--- config.mk ---
export PLATFORM = asap7
export DESIGN_NAME = cache_arbiter
export DESIGN_NICKNAME = d
export VERILOG_FILES = /design/src/rtl/cache_arb_pkg.sv /design/src/rtl/rr_arbiter2.sv /design/src/rtl/cache_arbiter.sv
export SDC_FILE = /design/constraint.sdc
export NUM_CORES = 1
export LEC_CHECK = 0
export ABC_AREA = 1
export BUFFER_PORTS_ARGS = -buffer_cell BUFx3_ASAP7_75t_R
export CAP_MARGIN = 20
export CORE_ASPECT_RATIO = 1.2
export CORE_UTILIZATION = 30
export CORNER = WC
export CTS_CLUSTER_DIAMETER = 30
export CTS_CLUSTER_SIZE = 10
export DETAILED_ROUTE_END_ITERATION = 7
export HOLD_SLACK_MARGIN = 5.0
export PLACE_DENSITY = 0.54
export SETUP_SLACK_MARGIN = 15.0
export SYNTH_ARGS = -nofsm -noshare
export SYNTH_HDL_FRONTEND = slang
export SYNTH_SLANG_ARGS = --single-unit
--- constraint.sdc ---
# times in ps, capacitances in fF
create_clock -name i_clk -period 665 [get_ports i_clk]
set_input_delay 33.25 -clock i_clk [delete_from_list [all_inputs] [get_ports i_clk]]
set_output_delay 33.25 -clock i_clk [all_outputs]
set_load 5 [all_outputs]
--- src/rtl/cache_arb_pkg.sv ---
// Shared types and encodings for the boot/cache RAM arbiter.
package cache_arb_pkg;

  typedef enum logic [2:0] {
    ST_DRAIN,
    ST_IDLE,
    ST_ISSUE,
    ST_WAIT,
    ST_DONE
  } state_t;

  localparam logic [1:0] SIZE_BYTE = 2'b00;
  localparam logic [1:0] SIZE_HALF = 2'b01;
  localparam logic [1:0] SIZE_WORD = 2'b10;

  localparam logic REQ_IF  = 1'b0;
  localparam logic REQ_MEM = 1'b1;

  localparam int DRAIN_CYCLES = 4;

  function automatic logic [2:0] size_to_count(input logic [1:0] size);
    case (size)
      SIZE_BYTE: size_to_count = 3'd1;
      SIZE_HALF: size_to_count = 3'd2;
      default:   size_to_count = 3'd4;
    endcase
  endfunction

endpackage

--- src/rtl/rr_arbiter2.sv ---
// Two-input round-robin grant; the last winner loses the next tie.
module rr_arbiter2
  import cache_arb_pkg::*;
(
  input  logic       i_clk,
  input  logic       i_rst_n,
  input  logic [1:0] i_req,
  input  logic       i_update,
  input  logic       i_update_id,
  output logic       o_gnt_valid,
  output logic       o_gnt_id
);

  logic last_grant_q;

  always_ff @(posedge i_clk) begin
    if (!i_rst_n) begin
      last_grant_q <= REQ_MEM;
    end else if (i_update) begin
      last_grant_q <= i_update_id;
    end
  end

  always_comb begin
    o_gnt_valid = |i_req;
    if (&i_req) begin
      o_gnt_id = ~last_grant_q;
    end else begin
      o_gnt_id = i_req[REQ_MEM] ? REQ_MEM : REQ_IF;
    end
  end

endmodule

--- src/rtl/cache_arbiter.sv ---
// Shares the byte-wide boot/cache RAM between instruction fetch and load/store,
// splitting each access into sequential byte transactions.
//
// state    | meaning
// ST_DRAIN | post-reset wait so a stale RAM DV cannot be mistaken for a new one
// ST_IDLE  | arbitrate and latch the winning request
// ST_ISSUE | one-cycle RAM request for the current byte
// ST_WAIT  | hold RAM outputs until the byte's DV
// ST_DONE  | one-cycle completion pulse to the granted requester
module cache_arbiter
  import cache_arb_pkg::*;
#(
  parameter int ADDR_WIDTH = 13,
  parameter int DATA_WIDTH = 8,
  parameter int WORD_WIDTH = 32
) (
  input  logic                  i_clk,
  input  logic                  i_rst_n,
  input  logic                  i_if_request,
  input  logic [ADDR_WIDTH-1:0] i_if_address,
  output logic [WORD_WIDTH-1:0] o_if_data,
  output logic                  o_if_data_DV,
  input  logic                  i_mem_request,
  input  logic                  i_mem_write,
  input  logic [1:0]            i_mem_size,
  input  logic [ADDR_WIDTH-1:0] i_mem_address,
  input  logic [WORD_WIDTH-1:0] i_mem_data,
  output logic [WORD_WIDTH-1:0] o_mem_data,
  output logic                  o_mem_data_DV,
  output logic                  o_cache_request,
  output logic                  o_cache_write,
  output logic [ADDR_WIDTH-1:0] o_cache_address,
  output logic [DATA_WIDTH-1:0] o_cache_data,
  input  logic [DATA_WIDTH-1:0] i_cache_data,
  input  logic                  i_cache_data_DV
);

  localparam logic [2:0] DRAIN_LOAD = 3'(DRAIN_CYCLES - 1);

  state_t                state_q, state_d;
  logic [2:0]            drain_cnt_q;
  logic                  req_id_q, write_q;
  logic [ADDR_WIDTH-1:0] base_q;
  logic [2:0]            count_q, idx_q;
  logic [WORD_WIDTH-1:0] wdata_q, rbuf_q;

  logic                  cache_req_q, cache_write_q;
  logic [ADDR_WIDTH-1:0] cache_addr_q;
  logic [DATA_WIDTH-1:0] cache_data_q;

  logic                  gnt_valid, gnt_id, gnt_is_mem;
  logic [ADDR_WIDTH-1:0] gnt_addr;
  logic [2:0]            issue_idx;
  logic [ADDR_WIDTH-1:0] issue_base;
  logic                  issue_write;
  logic [WORD_WIDTH-1:0] issue_wdata;

  rr_arbiter2 u_rr (
    .i_clk       (i_clk),
    .i_rst_n     (i_rst_n),
    .i_req       ({i_mem_request, i_if_request}),
    .i_update    (state_q == ST_DONE),
    .i_update_id (req_id_q),
    .o_gnt_valid (gnt_valid),
    .o_gnt_id    (gnt_id)
  );

  assign gnt_is_mem = (gnt_id == REQ_MEM);
  assign gnt_addr   = gnt_is_mem ? i_mem_address : i_if_address;

  always_comb begin
    state_d = state_q;
    case (state_q)
      ST_DRAIN: if (drain_cnt_q == 3'd0) state_d = ST_IDLE;
      ST_IDLE:  if (gnt_valid) state_d = ST_ISSUE;
      ST_ISSUE: state_d = ST_WAIT;
      ST_WAIT: begin
        if (i_cache_data_DV) begin
          state_d = (idx_q + 3'd1 == count_q) ? ST_DONE : ST_ISSUE;
        end
      end
      ST_DONE:  state_d = ST_IDLE;
      default:  state_d = ST_DRAIN;
    endcase
  end

  // RAM outputs are loaded on entry to ISSUE, so the first byte comes straight
  // from the grant and later bytes from the latched access.
  always_comb begin
    if (state_q == ST_IDLE) begin
      issue_idx   = 3'd0;
      issue_base  = gnt_addr;
      issue_write = gnt_is_mem & i_mem_write;
      issue_wdata = gnt_is_mem ? i_mem_data : '0;
    end else begin
      issue_idx   = idx_q + 3'd1;
      issue_base  = base_q;
      issue_write = write_q;
      issue_wdata = wdata_q;
    end
  end

  always_ff @(posedge i_clk) begin
    if (!i_rst_n) begin
      state_q       <= ST_DRAIN;
      drain_cnt_q   <= DRAIN_LOAD;
      req_id_q      <= REQ_IF;
      write_q       <= 1'b0;
      base_q        <= '0;
      count_q       <= 3'd0;
      idx_q         <= 3'd0;
      wdata_q       <= '0;
      rbuf_q        <= '0;
      cache_req_q   <= 1'b0;
      cache_write_q <= 1'b0;
      cache_addr_q  <= '0;
      cache_data_q  <= '0;
    end else begin
      state_q     <= state_d;
      cache_req_q <= (state_d == ST_ISSUE);

      if (state_q == ST_DRAIN && drain_cnt_q != 3'd0) begin
        drain_cnt_q <= drain_cnt_q - 3'd1;
      end

      if (state_d == ST_ISSUE) begin
        cache_addr_q  <= issue_base + ADDR_WIDTH'(issue_idx);
        cache_write_q <= issue_write;
        cache_data_q  <= issue_wdata[{issue_idx[1:0], 3'b000} +: DATA_WIDTH];
      end

      if (state_q == ST_IDLE && gnt_valid) begin
        req_id_q <= gnt_id;
        base_q   <= gnt_addr;
        write_q  <= gnt_is_mem & i_mem_write;
        count_q  <= gnt_is_mem ? size_to_count(i_mem_size) : 3'd4;
        wdata_q  <= gnt_is_mem ? i_mem_data : '0;
        idx_q    <= 3'd0;
        rbuf_q   <= '0;
      end

      if (state_q == ST_WAIT && i_cache_data_DV) begin
        idx_q <= idx_q + 3'd1;
        if (!write_q) begin
          rbuf_q[{idx_q[1:0], 3'b000} +: DATA_WIDTH] <= i_cache_data;
        end
      end
    end
  end

  assign o_cache_request = cache_req_q;
  assign o_cache_write   = cache_write_q;
  assign o_cache_address = cache_addr_q;
  assign o_cache_data    = cache_data_q;

  assign o_if_data_DV  = (state_q == ST_DONE) && (req_id_q == REQ_IF);
  assign o_mem_data_DV = (state_q == ST_DONE) && (req_id_q == REQ_MEM);
  assign o_if_data     = o_if_data_DV ? rbuf_q : '0;
  assign o_mem_data    = (o_mem_data_DV && !write_q) ? rbuf_q : '0;

endmodule

==> results of run 1 <==
-- timing repair --
item | CTS | global route
hold endpoints to repair | 91 | 2
hold buffers | 110 | 2
setup buffers | 0 | 0
setup endpoints to repair | 0 | 0
-- area by class of cell --
type | count | area (µm²) | share of cell area, %
inverters | 129 | 5.74 | 4.66
clock inverters | 7 | 0.948 | 0.768
well taps | 142 | 4.14 | 3.36
clock buffers | 25 | 6.04 | 4.89
flip-flops and latches | 115 | 33.5 | 27.2
multi-input cells | 482 | 49.4 | 40.0
repair buffers | 290 | 23.6 | 19.1
-- sequential cells by signal, summed over array words and instances, names as in the netlist --
register           flops
write_q                1
rbuf_q                32
u_rr.last_grant_q      1
state_q                3
idx_q                  3
req_id_q               1
o_cache_data           8
wdata_q               32
o_cache_request        1
count_q                3
o_cache_write          1
base_q                13
o_cache_address       13
drain_cnt_q            3
-- logic make-up after synthesis --
kind of cell / count (synthesis) / share of synthesized area [%]
buffers and inverters: 190 / 11.5
AND/OR/NAND/NOR: 254 / 24.5
AO/OA/AOI/OAI: 216 / 26.0
adder cells (fa/ha/maj): 1 / 0.218
flip-flops: 115 / 35.8
XOR/XNOR: 11 / 1.93
-- worst max-delay path by stage --
stage,from,to,slack [ps]
floorplan,idx_q[0],o_cache_address[10],102
global placement,idx_q[0],o_cache_address[2],80
detailed placement,idx_q[0],o_cache_address[2],75
CTS,state_q[0],count_q[0],59
global route,state_q[0],count_q[0],35
finish,state_q[0],count_q[0],58
-- through the flow --
stage	util (%)	worst slack, ps
after global routing	40.0	35.1
after detailed placement	35.1	75.0
after CTS	40.0	58.6
final	40.0	58.0
after floorplan	-	102
after global placement	35.1	80.3
-- per-layer routing --
layer	vias to the layer above	global-route usage [%]	wire length (µm)
M7	-	0	0
M3	373	15.3	1150
M4	60	2.53	220
M6	0	0	0
M2	3826	16.9	949
M1	3073	-	-
M5	0	1.61	51
-- report_power, final --
group	switching, mW	internal (mW)
Combinational	0.0632	0.0489
Sequential	0.00690	0.183
Clock	0.0767	0.158
Total	0.147	0.390
-- Yosys cell counts, drive strengths merged --
cell type  count  area [µm²]
AO22          30        3.94
OA211         13        1.52
XOR2           8        1.33
FA             1       0.204
XNOR2          3       0.481
NAND2         24        2.16
INV          129        5.74
BUF           61        5.03
AND2          79        6.97
AND3          57        5.10
AOI21         56        6.53
AO221         11        1.60
AO32          27        3.15
NOR2          87        7.90
OAI21         14        1.63
NAND3          3       0.481
AO21          48        4.20
OR3            3       0.262
AND4           1       0.102
OAI22          2       0.292
OA21          15        1.53
DFFHQN       115        33.5
-- cell usage in the layout, fill, tap and decap left out, types with 27 or more instances in the layout --
master,synthesis,layout
AND3x1,56,56
AOI21x1,56,56
AO22x1,30,30
DFFHQNx1,115,114
BUFx3,3,163
INVx1,124,124
BUFx2,53,127
AO32x1,27,27
AND2x2,78,78
NOR2x1,82,82
AO21x1,48,48
-- critical path: stages, from the launching register on --
cell and delay [ps]:
DFFHQNx1 113, INVx3 33, AND3x4 88, INVx3 42
NOR2x2 23, INVx2 14, BUFx3 86, OR3x1 84
OAI22x1 25, BUFx2 35, AND2x2 28
==> run summary, run 1 <==
SYNTH
------------------------------------------------------------------------------------------------------
Sequential element share of the synthesized area ........................................        35.8%
Synthesized instance count ..............................................................          787
Mapped Nets .............................................................................          862
Post-synthesis register bit count .......................................................          115
Post-synth cell types ...................................................................           33
YS warnings .............................................................................            1
Combined area of all synthesized cells ..................................................     93.7 µm²
Syn Area/Cell ...........................................................................    0.119 µm²

PLACEMENT
------------------------------------------------------------------------------------------------------
Number of I/O port buffers ..............................................................          162
Total cell area at the placement stage ..................................................      108 µm²
Final HPWL from detailed placement ......................................................      1730 µm
GP Congestion ...........................................................................        0.548
Post-Place Cells ........................................................................        1,046

RUN STATUS
------------------------------------------------------------------------------------------------------
Outcome ................................................................................. finished, final reports clean

FLOORPLANNING
------------------------------------------------------------------------------------------------------
Effective utilization at floorplan ......................................................        30.4%
Count of standard-cell rows .............................................................           71
Die Span X ..............................................................................      18.1 µm
Area of the core ........................................................................      308 µm²
Die height ..............................................................................      21.4 µm
Boundary Pins ...........................................................................          163
Die area ................................................................................      387 µm²

STA
------------------------------------------------------------------------------------------------------
Maximum clock frequency .................................................................     1650 MHz
Final worst-path cycle share ............................................................        91.3%
Setup tns final .........................................................................         0 ps
Final slew viol count ...................................................................            0
Relative slew margins ...................................................................        23.9%
Tmin final ..............................................................................       607 ps
Transition time at the pin with the least slew margin ...................................       244 ps
Fin. Hold Viols .........................................................................            0
Worst hold slack ........................................................................      10.3 ps
Largest clock skew in the final design ..................................................      9.34 ps
RSZ-0062 raised after global routing ....................................................           no
Final setup violating endpoints .........................................................            0

CLOCK TREE
------------------------------------------------------------------------------------------------------
Maximum buffer depth of the clock tree ..................................................            2
Number of clock buffers inserted by TritonCTS ...........................................           17
Worst-Skew Late Latency .................................................................       125 ps
Clock tree from TritonCTS ...............................................................         done
Post-CTS sizing .........................................................................            0
H-tree levels ...........................................................................            4
Sink Count ..............................................................................          115
Clock transition at the register clock pins on the worst setup and hold paths after CTS .        23 ps
CTS root buffer .........................................................................        BUFx4

CRITICAL PATH
------------------------------------------------------------------------------------------------------
Worst Setup Path Type ................................................................... register to register
Kind of capture point of the worst setup path ...........................................     register
Startpoint of the lowest-slack register-to-register path ................................   state_q[0]
Highest fanout seen on the critical path ................................................           57
Register-to-Register Setup Slack ........................................................        58 ps
FF-to-FF path depth .....................................................................           10
Data required time of the critical path .................................................       764 ps
Data arrival time of the critical path ..................................................       706 ps
Endpoint of the most critical register-to-register path .................................   count_q[0]
Worst Setup Start Kind ..................................................................     register

DRT
------------------------------------------------------------------------------------------------------
Per-cell routed wire length .............................................................      1.99 µm
Initial DRC count .......................................................................           89
Via count ...............................................................................        7,332
Detailed-routing iteration count for the pre-antenna-repair pass ........................            4
Number of remaining DRC errors ..........................................................            0
Antenna Violating Nets Remaining ........................................................            0
Detailed Route WL .......................................................................      2370 µm
Post-DR vias/cell .......................................................................         6.16

LAYOUT
------------------------------------------------------------------------------------------------------
Post-route cell area ....................................................................      123 µm²
Net total in the final layout ...........................................................        1,110
Filler cell count .......................................................................        1,583
Area delta synth->final .................................................................        31.7%
Fraction of layout cells with a size suffix above 1 .....................................        42.9%
Count of non-filler cells in the finished layout ........................................        1,190
Number of antenna repair diodes .........................................................            0

POWER AND IR DROP
------------------------------------------------------------------------------------------------------
Final total power .......................................................................       538 µW
Power density of the placed cells .......................................................  4360 nW/µm²
Maximum resistive drop on vdd ...........................................................      1.63 mV
Pleak ...................................................................................      1810 nW

WORST HOLD PATH
------------------------------------------------------------------------------------------------------
Worst Min Path Start .................................................................... i_mem_data[23]
Count of cells along the worst hold path ................................................            4
Worst Hold Endpoint .....................................................................  wdata_q[23]
Path category of the worst min-delay check .............................................. input port to register

RUN
------------------------------------------------------------------------------------------------------
Maximum Capacitance Violations ..........................................................            0

GRT
------------------------------------------------------------------------------------------------------
Via count of the first global-routing pass ..............................................        6,972
Overflow left after global routing ......................................................            0
Global-route wire length before repair ..................................................      3640 µm
Maximum number of pins on one net before global-route repair ............................           58
GRT Util Overall ........................................................................        7.49%

No activity file was read; power rests on OpenSTA's default activity.
==> run 2, diff against run 1 <==
--- a/constraint.sdc
+++ b/constraint.sdc
@@ -4,2 +4,2 @@
 set_output_delay 33.25 -clock i_clk [all_outputs]
-set_load 5 [all_outputs]
+set_load 2 [all_outputs]
==> run summary, run 2 (synthesis gave the netlist of run 1 again) <==
GRT
------------------------------------------------------------------------------------------------------
Via count of the first global-routing pass ..............................................        7,036   was 6,972
Global-route wire length before repair ..................................................      3660 µm   was 3640 µm
Overflow left after global routing ......................................................            0   unchanged
Maximum number of pins on one net before global-route repair ............................           58   unchanged
GRT Util Overall ........................................................................        7.51%   was 7.49%

FLOORPLANNING
------------------------------------------------------------------------------------------------------
Boundary Pins ...........................................................................          163   unchanged
Die Span X ..............................................................................      18.1 µm   unchanged
Count of standard-cell rows .............................................................           71   unchanged
Area of the core ........................................................................      308 µm²   unchanged
Die area ................................................................................      387 µm²   unchanged
Effective utilization at floorplan ......................................................        30.4%   unchanged
Die height ..............................................................................      21.4 µm   unchanged

STA
------------------------------------------------------------------------------------------------------
Worst hold slack ........................................................................      10.5 ps   was 10.3 ps
Largest clock skew in the final design ..................................................      9.58 ps   was 9.34 ps
Relative slew margins ...................................................................        25.7%   was 23.9%
Tmin final ..............................................................................       609 ps   was 607 ps
Final worst-path cycle share ............................................................        91.6%   was 91.3%
Smallest setup slack after layout .......................................................      55.6 ps   was 58.0 ps
RSZ-0062 raised after global routing ....................................................           no   unchanged
Setup tns final .........................................................................         0 ps   unchanged
Final slew viol count ...................................................................            0   unchanged
Final setup violating endpoints .........................................................            0   unchanged
Fin. Hold Viols .........................................................................            0   unchanged
Maximum clock frequency .................................................................     1640 MHz   was 1650 MHz
Transition time at the pin with the least slew margin ...................................       238 ps   was 244 ps

CLOCK TREE
------------------------------------------------------------------------------------------------------
CTS root buffer .........................................................................        BUFx4   unchanged
Worst-Skew Late Latency .................................................................       124 ps   was 125 ps
Sink Count ..............................................................................          115   unchanged
Clock tree from TritonCTS ...............................................................         done   unchanged
Post CTS Setup Buffer Count .............................................................            0   unchanged
Number of clock buffers inserted by TritonCTS ...........................................           17   unchanged
H-tree levels ...........................................................................            4   unchanged
Maximum buffer depth of the clock tree ..................................................            2   unchanged
Clock transition at the register clock pins on the worst setup and hold paths after CTS .        22 ps   was 23 ps

CRITICAL PATH
------------------------------------------------------------------------------------------------------
Startpoint of the most critical setup path ..............................................   state_q[0]   unchanged
Slowest library cell on the worst path ..................................................     DFFHQNx1   unchanged
Startpoint of the lowest-slack register-to-register path ................................   state_q[0]   unchanged
FF-to-FF path depth .....................................................................           10   unchanged
Buffers and inverters on the worst path .................................................            5   unchanged
Data arrival time of the critical path ..................................................       708 ps   was 706 ps
Register-to-Register Setup Slack ........................................................        56 ps   was 58 ps
Highest fanout seen on the critical path ................................................           57   unchanged
Worst Setup Start Kind ..................................................................     register   unchanged
Data required time of the critical path .................................................       764 ps   about the same
Most frequent cell on the critical path .................................................        INVx3   unchanged
Maximum cell stage delay along the critical path ........................................       114 ps   was 113 ps
Worst Setup Path Type ................................................................... register to register   unchanged
Gate family responsible for the most delay along the worst path ......................... simple AND/OR/NAND/NOR gates   unchanged
Kind of capture point of the worst setup path ...........................................     register   unchanged
Chain of cells forming the critical path ................................................ INVx3, AND3x4, INVx3, NOR2x2, INVx2, BUFx3, OR3x1, OAI22x1, BUFx2, AND2x2   unchanged
WP depth ................................................................................           10   unchanged

LAYOUT
------------------------------------------------------------------------------------------------------
Count of non-filler cells in the finished layout ........................................        1,189   was 1,190
Area delta synth->final .................................................................        30.9%   was 31.7%
Fraction of the core area covered by cells at the end of the flow .......................        39.8%   was 40.0%
Commonest non-fill, non-tap cell in the layout ..........................................        BUFx3   unchanged
Post-route cell area ....................................................................      123 µm²   about the same
Fraction of layout cells with a size suffix above 1 .....................................        42.9%   about the same
Net total in the final layout ...........................................................        1,109   was 1,110
Number of antenna repair diodes .........................................................            0   unchanged
Filler cell count .......................................................................        1,605   was 1,583
Most frequent cells in the layout ....................................................... BUFx3 (164), BUFx2 (126), INVx1 (124), DFFHQNx1 (114), NOR2x1 (82)   was BUFx3 (163), BUFx2 (127), INVx1 (124), DFFHQNx1 (114), NOR2x1 (82)
Regs by FF count ........................................................................ rbuf_q: 32 flops, wdata_q: 32 flops   unchanged

PLACEMENT
------------------------------------------------------------------------------------------------------
Total cell area at the placement stage ..................................................      108 µm²   about the same
Number of I/O port buffers ..............................................................          162   unchanged
Post-Place Cells ........................................................................        1,046   unchanged
Final HPWL from detailed placement ......................................................      1730 µm   about the same
Pre-CTS setup slack .....................................................................      72.0 ps   was 75.0 ps
GP Congestion ...........................................................................        0.548   about the same

DRT
------------------------------------------------------------------------------------------------------
M3 layer wire length in the routed design ...............................................      1170 µm   was 1150 µm
Detailed-routing iteration count for the pre-antenna-repair pass ........................            5   was 4
Sum of routed wire segments on M2 .......................................................       979 µm   was 949 µm
Antenna Violating Nets Remaining ........................................................            0   unchanged
Number of remaining DRC errors ..........................................................            0   unchanged
Via count ...............................................................................        7,432   was 7,332
Per-cell routed wire length .............................................................      2.02 µm   was 1.99 µm
Detailed Route WL .......................................................................      2400 µm   was 2370 µm
Initial DRC count .......................................................................          137   was 89
Post-DR vias/cell .......................................................................         6.25   was 6.16
Routed length on M4 .....................................................................       193 µm   was 220 µm

POWER AND IR DROP
------------------------------------------------------------------------------------------------------
Pleak ...................................................................................      1790 nW   was 1810 nW
Power density of the placed cells .......................................................  4120 nW/µm²   was 4360 nW/µm²
Maximum resistive drop on vdd ...........................................................      1.35 mV   was 1.63 mV
Final total power .......................................................................       506 µW   was 538 µW

RUN
------------------------------------------------------------------------------------------------------
Maximum Capacitance Violations ..........................................................            0   unchanged

WORST HOLD PATH
------------------------------------------------------------------------------------------------------
Path category of the worst min-delay check .............................................. input port to register   unchanged
Count of cells along the worst hold path ................................................            5   was 4
Worst Min Path Start .................................................................... i_mem_size[1]   was i_mem_data[23]

RUN STATUS
------------------------------------------------------------------------------------------------------
Outcome ................................................................................. finished, final reports clean   unchanged

-- run 2: cell count changes in the layout (fill, tap and decap cells not counted) --
| cell | delta |
|---|---|
| BUFx4f | +1 |
| BUFx24 | -2 |
| BUFx3 | +1 |
| INVx6 | -1 |
| BUFx6f | -1 |
| BUFx2 | -1 |
| BUFx10 | -1 |
| CKINVDCx5p33 | +1 |
| INVx5 | +1 |
| INVx3 | +1 |
-- run 2: area by class of cell --
class | count | area (µm²) | area share, %
multi-input cells | 482 | 49.4 | 40.3
flip-flops and latches | 115 | 33.5 | 27.3
repair buffers | 289 | 23.5 | 19.1
inverters | 129 | 5.74 | 4.68
clock buffers | 23 | 5.07 | 4.14
well taps | 142 | 4.14 | 3.38
clock inverters | 9 | 1.33 | 1.08
-- run 2: worst register-to-register path: cells and delay by family (launching register included) --
kind	cells	stage delay, ps
compound gates	1	25
buf+inv	5	219
flops	1	114
simple gates	4	228
-- run 2: worst paths after layout --
kind                        end
max reg2reg          count_q[0]
min                  count_q[1]
max                  count_q[0]
min reg2reg  o_cache_address[1]
-- run 2: power breakdown --
group | internal (mW) | leakage (nW) | switching, mW | total [mW]
Sequential | 0.183 | 294 | 0.00694 | 0.190
Combinational | 0.0486 | 1370 | 0.0555 | 0.106
Clock | 0.133 | 122 | 0.0772 | 0.210
-- run 2: per-layer routing --
layer  GRT usage (%)  up-vias  part of all wire, %
M6                 0        0                    0
M5              1.64        0                  2.2
M4              2.41       63                  8.0
M3              15.4      335                   49
M7                 0        -                    0
M2              17.0     3963                   41
M1                 -     3071                    -
-- run 2: repair_timing --
| item | in CTS | in global routing |
|---|---|---|
| hold buffers | 109 | 2 |
| hold endpoints to repair | 91 | 3 |
| resized for setup | 0 | 0 |
==> run 3, diff against run 2 <==
CORE_UTILIZATION = 56   (was 30)
PLACE_DENSITY = 0.86   (was 0.54)
clock period = 625 ps   (was 665 ps; I/O delays follow)
==> run summary, run 3 (synthesis gave the netlist of run 1 again) <==
RUN STATUS
------------------------------------------------------------------------------------------------------
Outcome ................................................................................. finished, final reports clean   unchanged

STA
------------------------------------------------------------------------------------------------------
Maximum clock frequency .................................................................     1680 MHz   was 1640 MHz
Relative slew margins ...................................................................        8.49%   was 25.7%
Transition time at the pin with the least slew margin ...................................       293 ps   was 238 ps
Largest clock skew in the final design ..................................................      7.26 ps   was 9.58 ps
RSZ-0062 raised after global routing ....................................................           no   unchanged
Worst hold slack ........................................................................      9.62 ps   was 10.5 ps
Final setup violating endpoints .........................................................            0   unchanged
Fin. Hold Viols .........................................................................            0   unchanged
Final slew viol count ...................................................................            0   unchanged
Setup tns final .........................................................................         0 ps   unchanged
Final worst-path cycle share ............................................................        95.2%   was 91.6%
Tmin final ..............................................................................       595 ps   was 609 ps

PLACEMENT
------------------------------------------------------------------------------------------------------
GP Congestion ...........................................................................        0.575   was 0.548
Final HPWL from detailed placement ......................................................      1480 µm   was 1730 µm
Number of I/O port buffers ..............................................................          162   unchanged

FLOORPLANNING
------------------------------------------------------------------------------------------------------
Area of the core ........................................................................      165 µm²   was 308 µm²
Effective utilization at floorplan ......................................................        56.7%   was 30.4%
Die height ..............................................................................      16.2 µm   was 21.4 µm
Die Span X ..............................................................................      13.8 µm   was 18.1 µm
Boundary Pins ...........................................................................          163   unchanged
Die area ................................................................................      223 µm²   was 387 µm²
Count of standard-cell rows .............................................................           52   was 71

DRT
------------------------------------------------------------------------------------------------------
Post-DR vias/cell .......................................................................         6.71   was 6.25
Detailed-routing iteration count for the pre-antenna-repair pass ........................            4   was 5
Number of remaining DRC errors ..........................................................            0   unchanged
Detailed Route WL .......................................................................      2200 µm   was 2400 µm
Antenna Violating Nets Remaining ........................................................            0   unchanged
Per-cell routed wire length .............................................................      1.91 µm   was 2.02 µm
Initial DRC count .......................................................................          204   was 137
Via count ...............................................................................        7,693   was 7,432

CRITICAL PATH
------------------------------------------------------------------------------------------------------
Highest fanout seen on the critical path ................................................           57   unchanged
WP depth ................................................................................           10   unchanged
Startpoint of the most critical setup path ..............................................   state_q[0]   unchanged
Endpoint of the most critical register-to-register path .................................   count_q[0]   unchanged
Kind of capture point of the worst setup path ...........................................     register   unchanged
Slowest library cell on the worst path ..................................................     DFFHQNx1   unchanged
Worst Setup Start Kind ..................................................................     register   unchanged
FF-to-FF path depth .....................................................................           10   unchanged
Startpoint of the lowest-slack register-to-register path ................................   state_q[0]   unchanged
Buffers and inverters on the worst path .................................................            5   unchanged
Worst Setup Path Type ................................................................... register to register   unchanged
Data arrival time of the critical path ..................................................       699 ps   was 708 ps
Register-to-Register Setup Slack ........................................................        30 ps   was 56 ps
Data required time of the critical path .................................................       729 ps   was 764 ps
Gate family responsible for the most delay along the worst path ......................... simple AND/OR/NAND/NOR gates   unchanged
Maximum cell stage delay along the critical path ........................................       112 ps   was 114 ps
Chain of cells forming the critical path ................................................ INVx3, AND3x4, INVx3, NOR2x2, INVx2, BUFx3, OR3x1, OAI22x1, BUFx2, AND2x2   unchanged
Most frequent cell on the critical path .................................................        INVx3   unchanged
Timing endpoint of the critical path ....................................................   count_q[0]   unchanged

CLOCK TREE
------------------------------------------------------------------------------------------------------
Clock transition at the register clock pins on the worst setup and hold paths after CTS .        21 ps   was 22 ps
Number of clock buffers inserted by TritonCTS ...........................................           17   unchanged
H-tree levels ...........................................................................            4   unchanged
Worst-Skew Late Latency .................................................................       123 ps   was 124 ps
Clock tree from TritonCTS ...............................................................         done   unchanged
CTS root buffer .........................................................................        BUFx4   unchanged
Maximum buffer depth of the clock tree ..................................................            2   unchanged
Sink Count ..............................................................................          115   unchanged

POWER AND IR DROP
------------------------------------------------------------------------------------------------------
Maximum resistive drop on vdd ...........................................................      2.21 mV   was 1.35 mV
Cell Int Power ..........................................................................       392 µW   was 364 µW
Combinational fraction of design power ..................................................        20.9%   about the same
Fraction of power consumed by the clock network .........................................        40.9%   was 41.6%
Switching Share .........................................................................        25.8%   was 27.6%
Pleak ...................................................................................      1790 nW   about the same
Net switching power of the design .......................................................       137 µW   was 140 µW
Sequential group share of total power ...................................................        38.1%   was 37.5%
Power density of the placed cells .......................................................  4400 nW/µm²   was 4120 nW/µm²

GRT
------------------------------------------------------------------------------------------------------
GRT Util Overall ........................................................................        12.1%   was 7.51%
Global-route wire length before repair ..................................................      3510 µm   was 3660 µm
Overflow left after global routing ......................................................            0   unchanged
Maximum number of pins on one net before global-route repair ............................           59   was 58
Via count of the first global-routing pass ..............................................        7,127   was 7,036

LAYOUT
------------------------------------------------------------------------------------------------------
Fraction of the core area covered by cells at the end of the flow .......................        73.1%   was 39.8%
Fraction of layout cells with a size suffix above 1 .....................................        42.7%   was 42.9%
Commonest non-fill, non-tap cell in the layout ..........................................        BUFx3   unchanged
Area delta synth->final .................................................................        28.9%   was 30.9%
Most frequent cells in the layout ....................................................... BUFx3 (165), INVx1 (124), BUFx2 (122), DFFHQNx1 (114), NOR2x1 (82)   was BUFx3 (164), BUFx2 (126), INVx1 (124), DFFHQNx1 (114), NOR2x1 (82)
Number of antenna repair diodes .........................................................            0   unchanged
Regs by FF count ........................................................................ rbuf_q: 32 flops, wdata_q: 32 flops   unchanged
Net total in the final layout ...........................................................        1,106   was 1,109

RUN
------------------------------------------------------------------------------------------------------
Maximum Capacitance Violations ..........................................................            0   unchanged

WORST HOLD PATH
------------------------------------------------------------------------------------------------------
Path category of the worst min-delay check .............................................. input port to register   unchanged
Worst Min Path Start .................................................................... i_mem_data[16]   was i_mem_size[1]

==> run 3: routing by layer <==
| layer | track usage (%) | routed length (µm) | share of wire [%] |
|---|---|---|---|
| M2 | 26.2 | 775 | 35 |
| M3 | 25.6 | 1120 | 51 |
| M4 | 3.43 | 225 | 10 |
| M5 | 3.56 | 72 | 3.3 |
| M6 | 0 | 0 | 0 |
| M7 | 0 | 0 | 0 |
==> run 3: cell type report <==
type	count	area, µm²
Fill cell	774	44.5
Sequential cell	115	33.5
Multi-Input combinational cell	482	49.4
Clock buffer	28	5.60
Inverter	129	5.74
Tap cell	104	3.03
Timing Repair Buffer	286	23.3
Clock inverter	3	0.248
==> run 3: worst min-delay path: cells and delay by family <==
kind | cells | cell delay, ps
AO/OA/AOI/OAI | 2 | 56
buffers and inverters | 2 | 40
==> run 3: repair_timing <==
action,CTS,global route
endpoints found under the setup margin,0,1
hold buffers,108,0
hold endpoints to repair,90,0
setup buffers,0,0
resized for setup,0,1
==> run 3: stage by stage <==
stage                     instances  power (mW)  instance area [µm²]  setup slack [ps]
final                          1147       0.531                  121              29.9
after detailed placement       1008       0.308                  107              48.0
after global routing           1147       0.543                  121              18.8
after floorplan                 787       0.286                 93.7              62.2
after CTS                      1147       0.531                  121              38.2
after global placement         1008       0.307                  107              62.1
==> run 3: how the worst min path moves through the flow <==
stage / to / slack (ps) / cells past startpoint
4_1_cts: wdata_q[16] / 7 / 4
6_report: wdata_q[16] / 10 / 4
3_3_place_gp: count_q[0] / 75 / 3
2_1_floorplan: base_q[0] / 46 / 2
3_5_place_dp: count_q[0] / 77 / 3
5_1_grt: wdata_q[16] / 7 / 4
==> run 3: power groups by stage <==
stage	logic [mW]	clock network [mW]	registers, mW
after global routing	0.116	0.224	0.203
after global placement	0.0992	0	0.208
after CTS	0.110	0.218	0.203
after floorplan	0.0795	0	0.207
final	0.111	0.217	0.202
after detailed placement	0.100	0	0.208
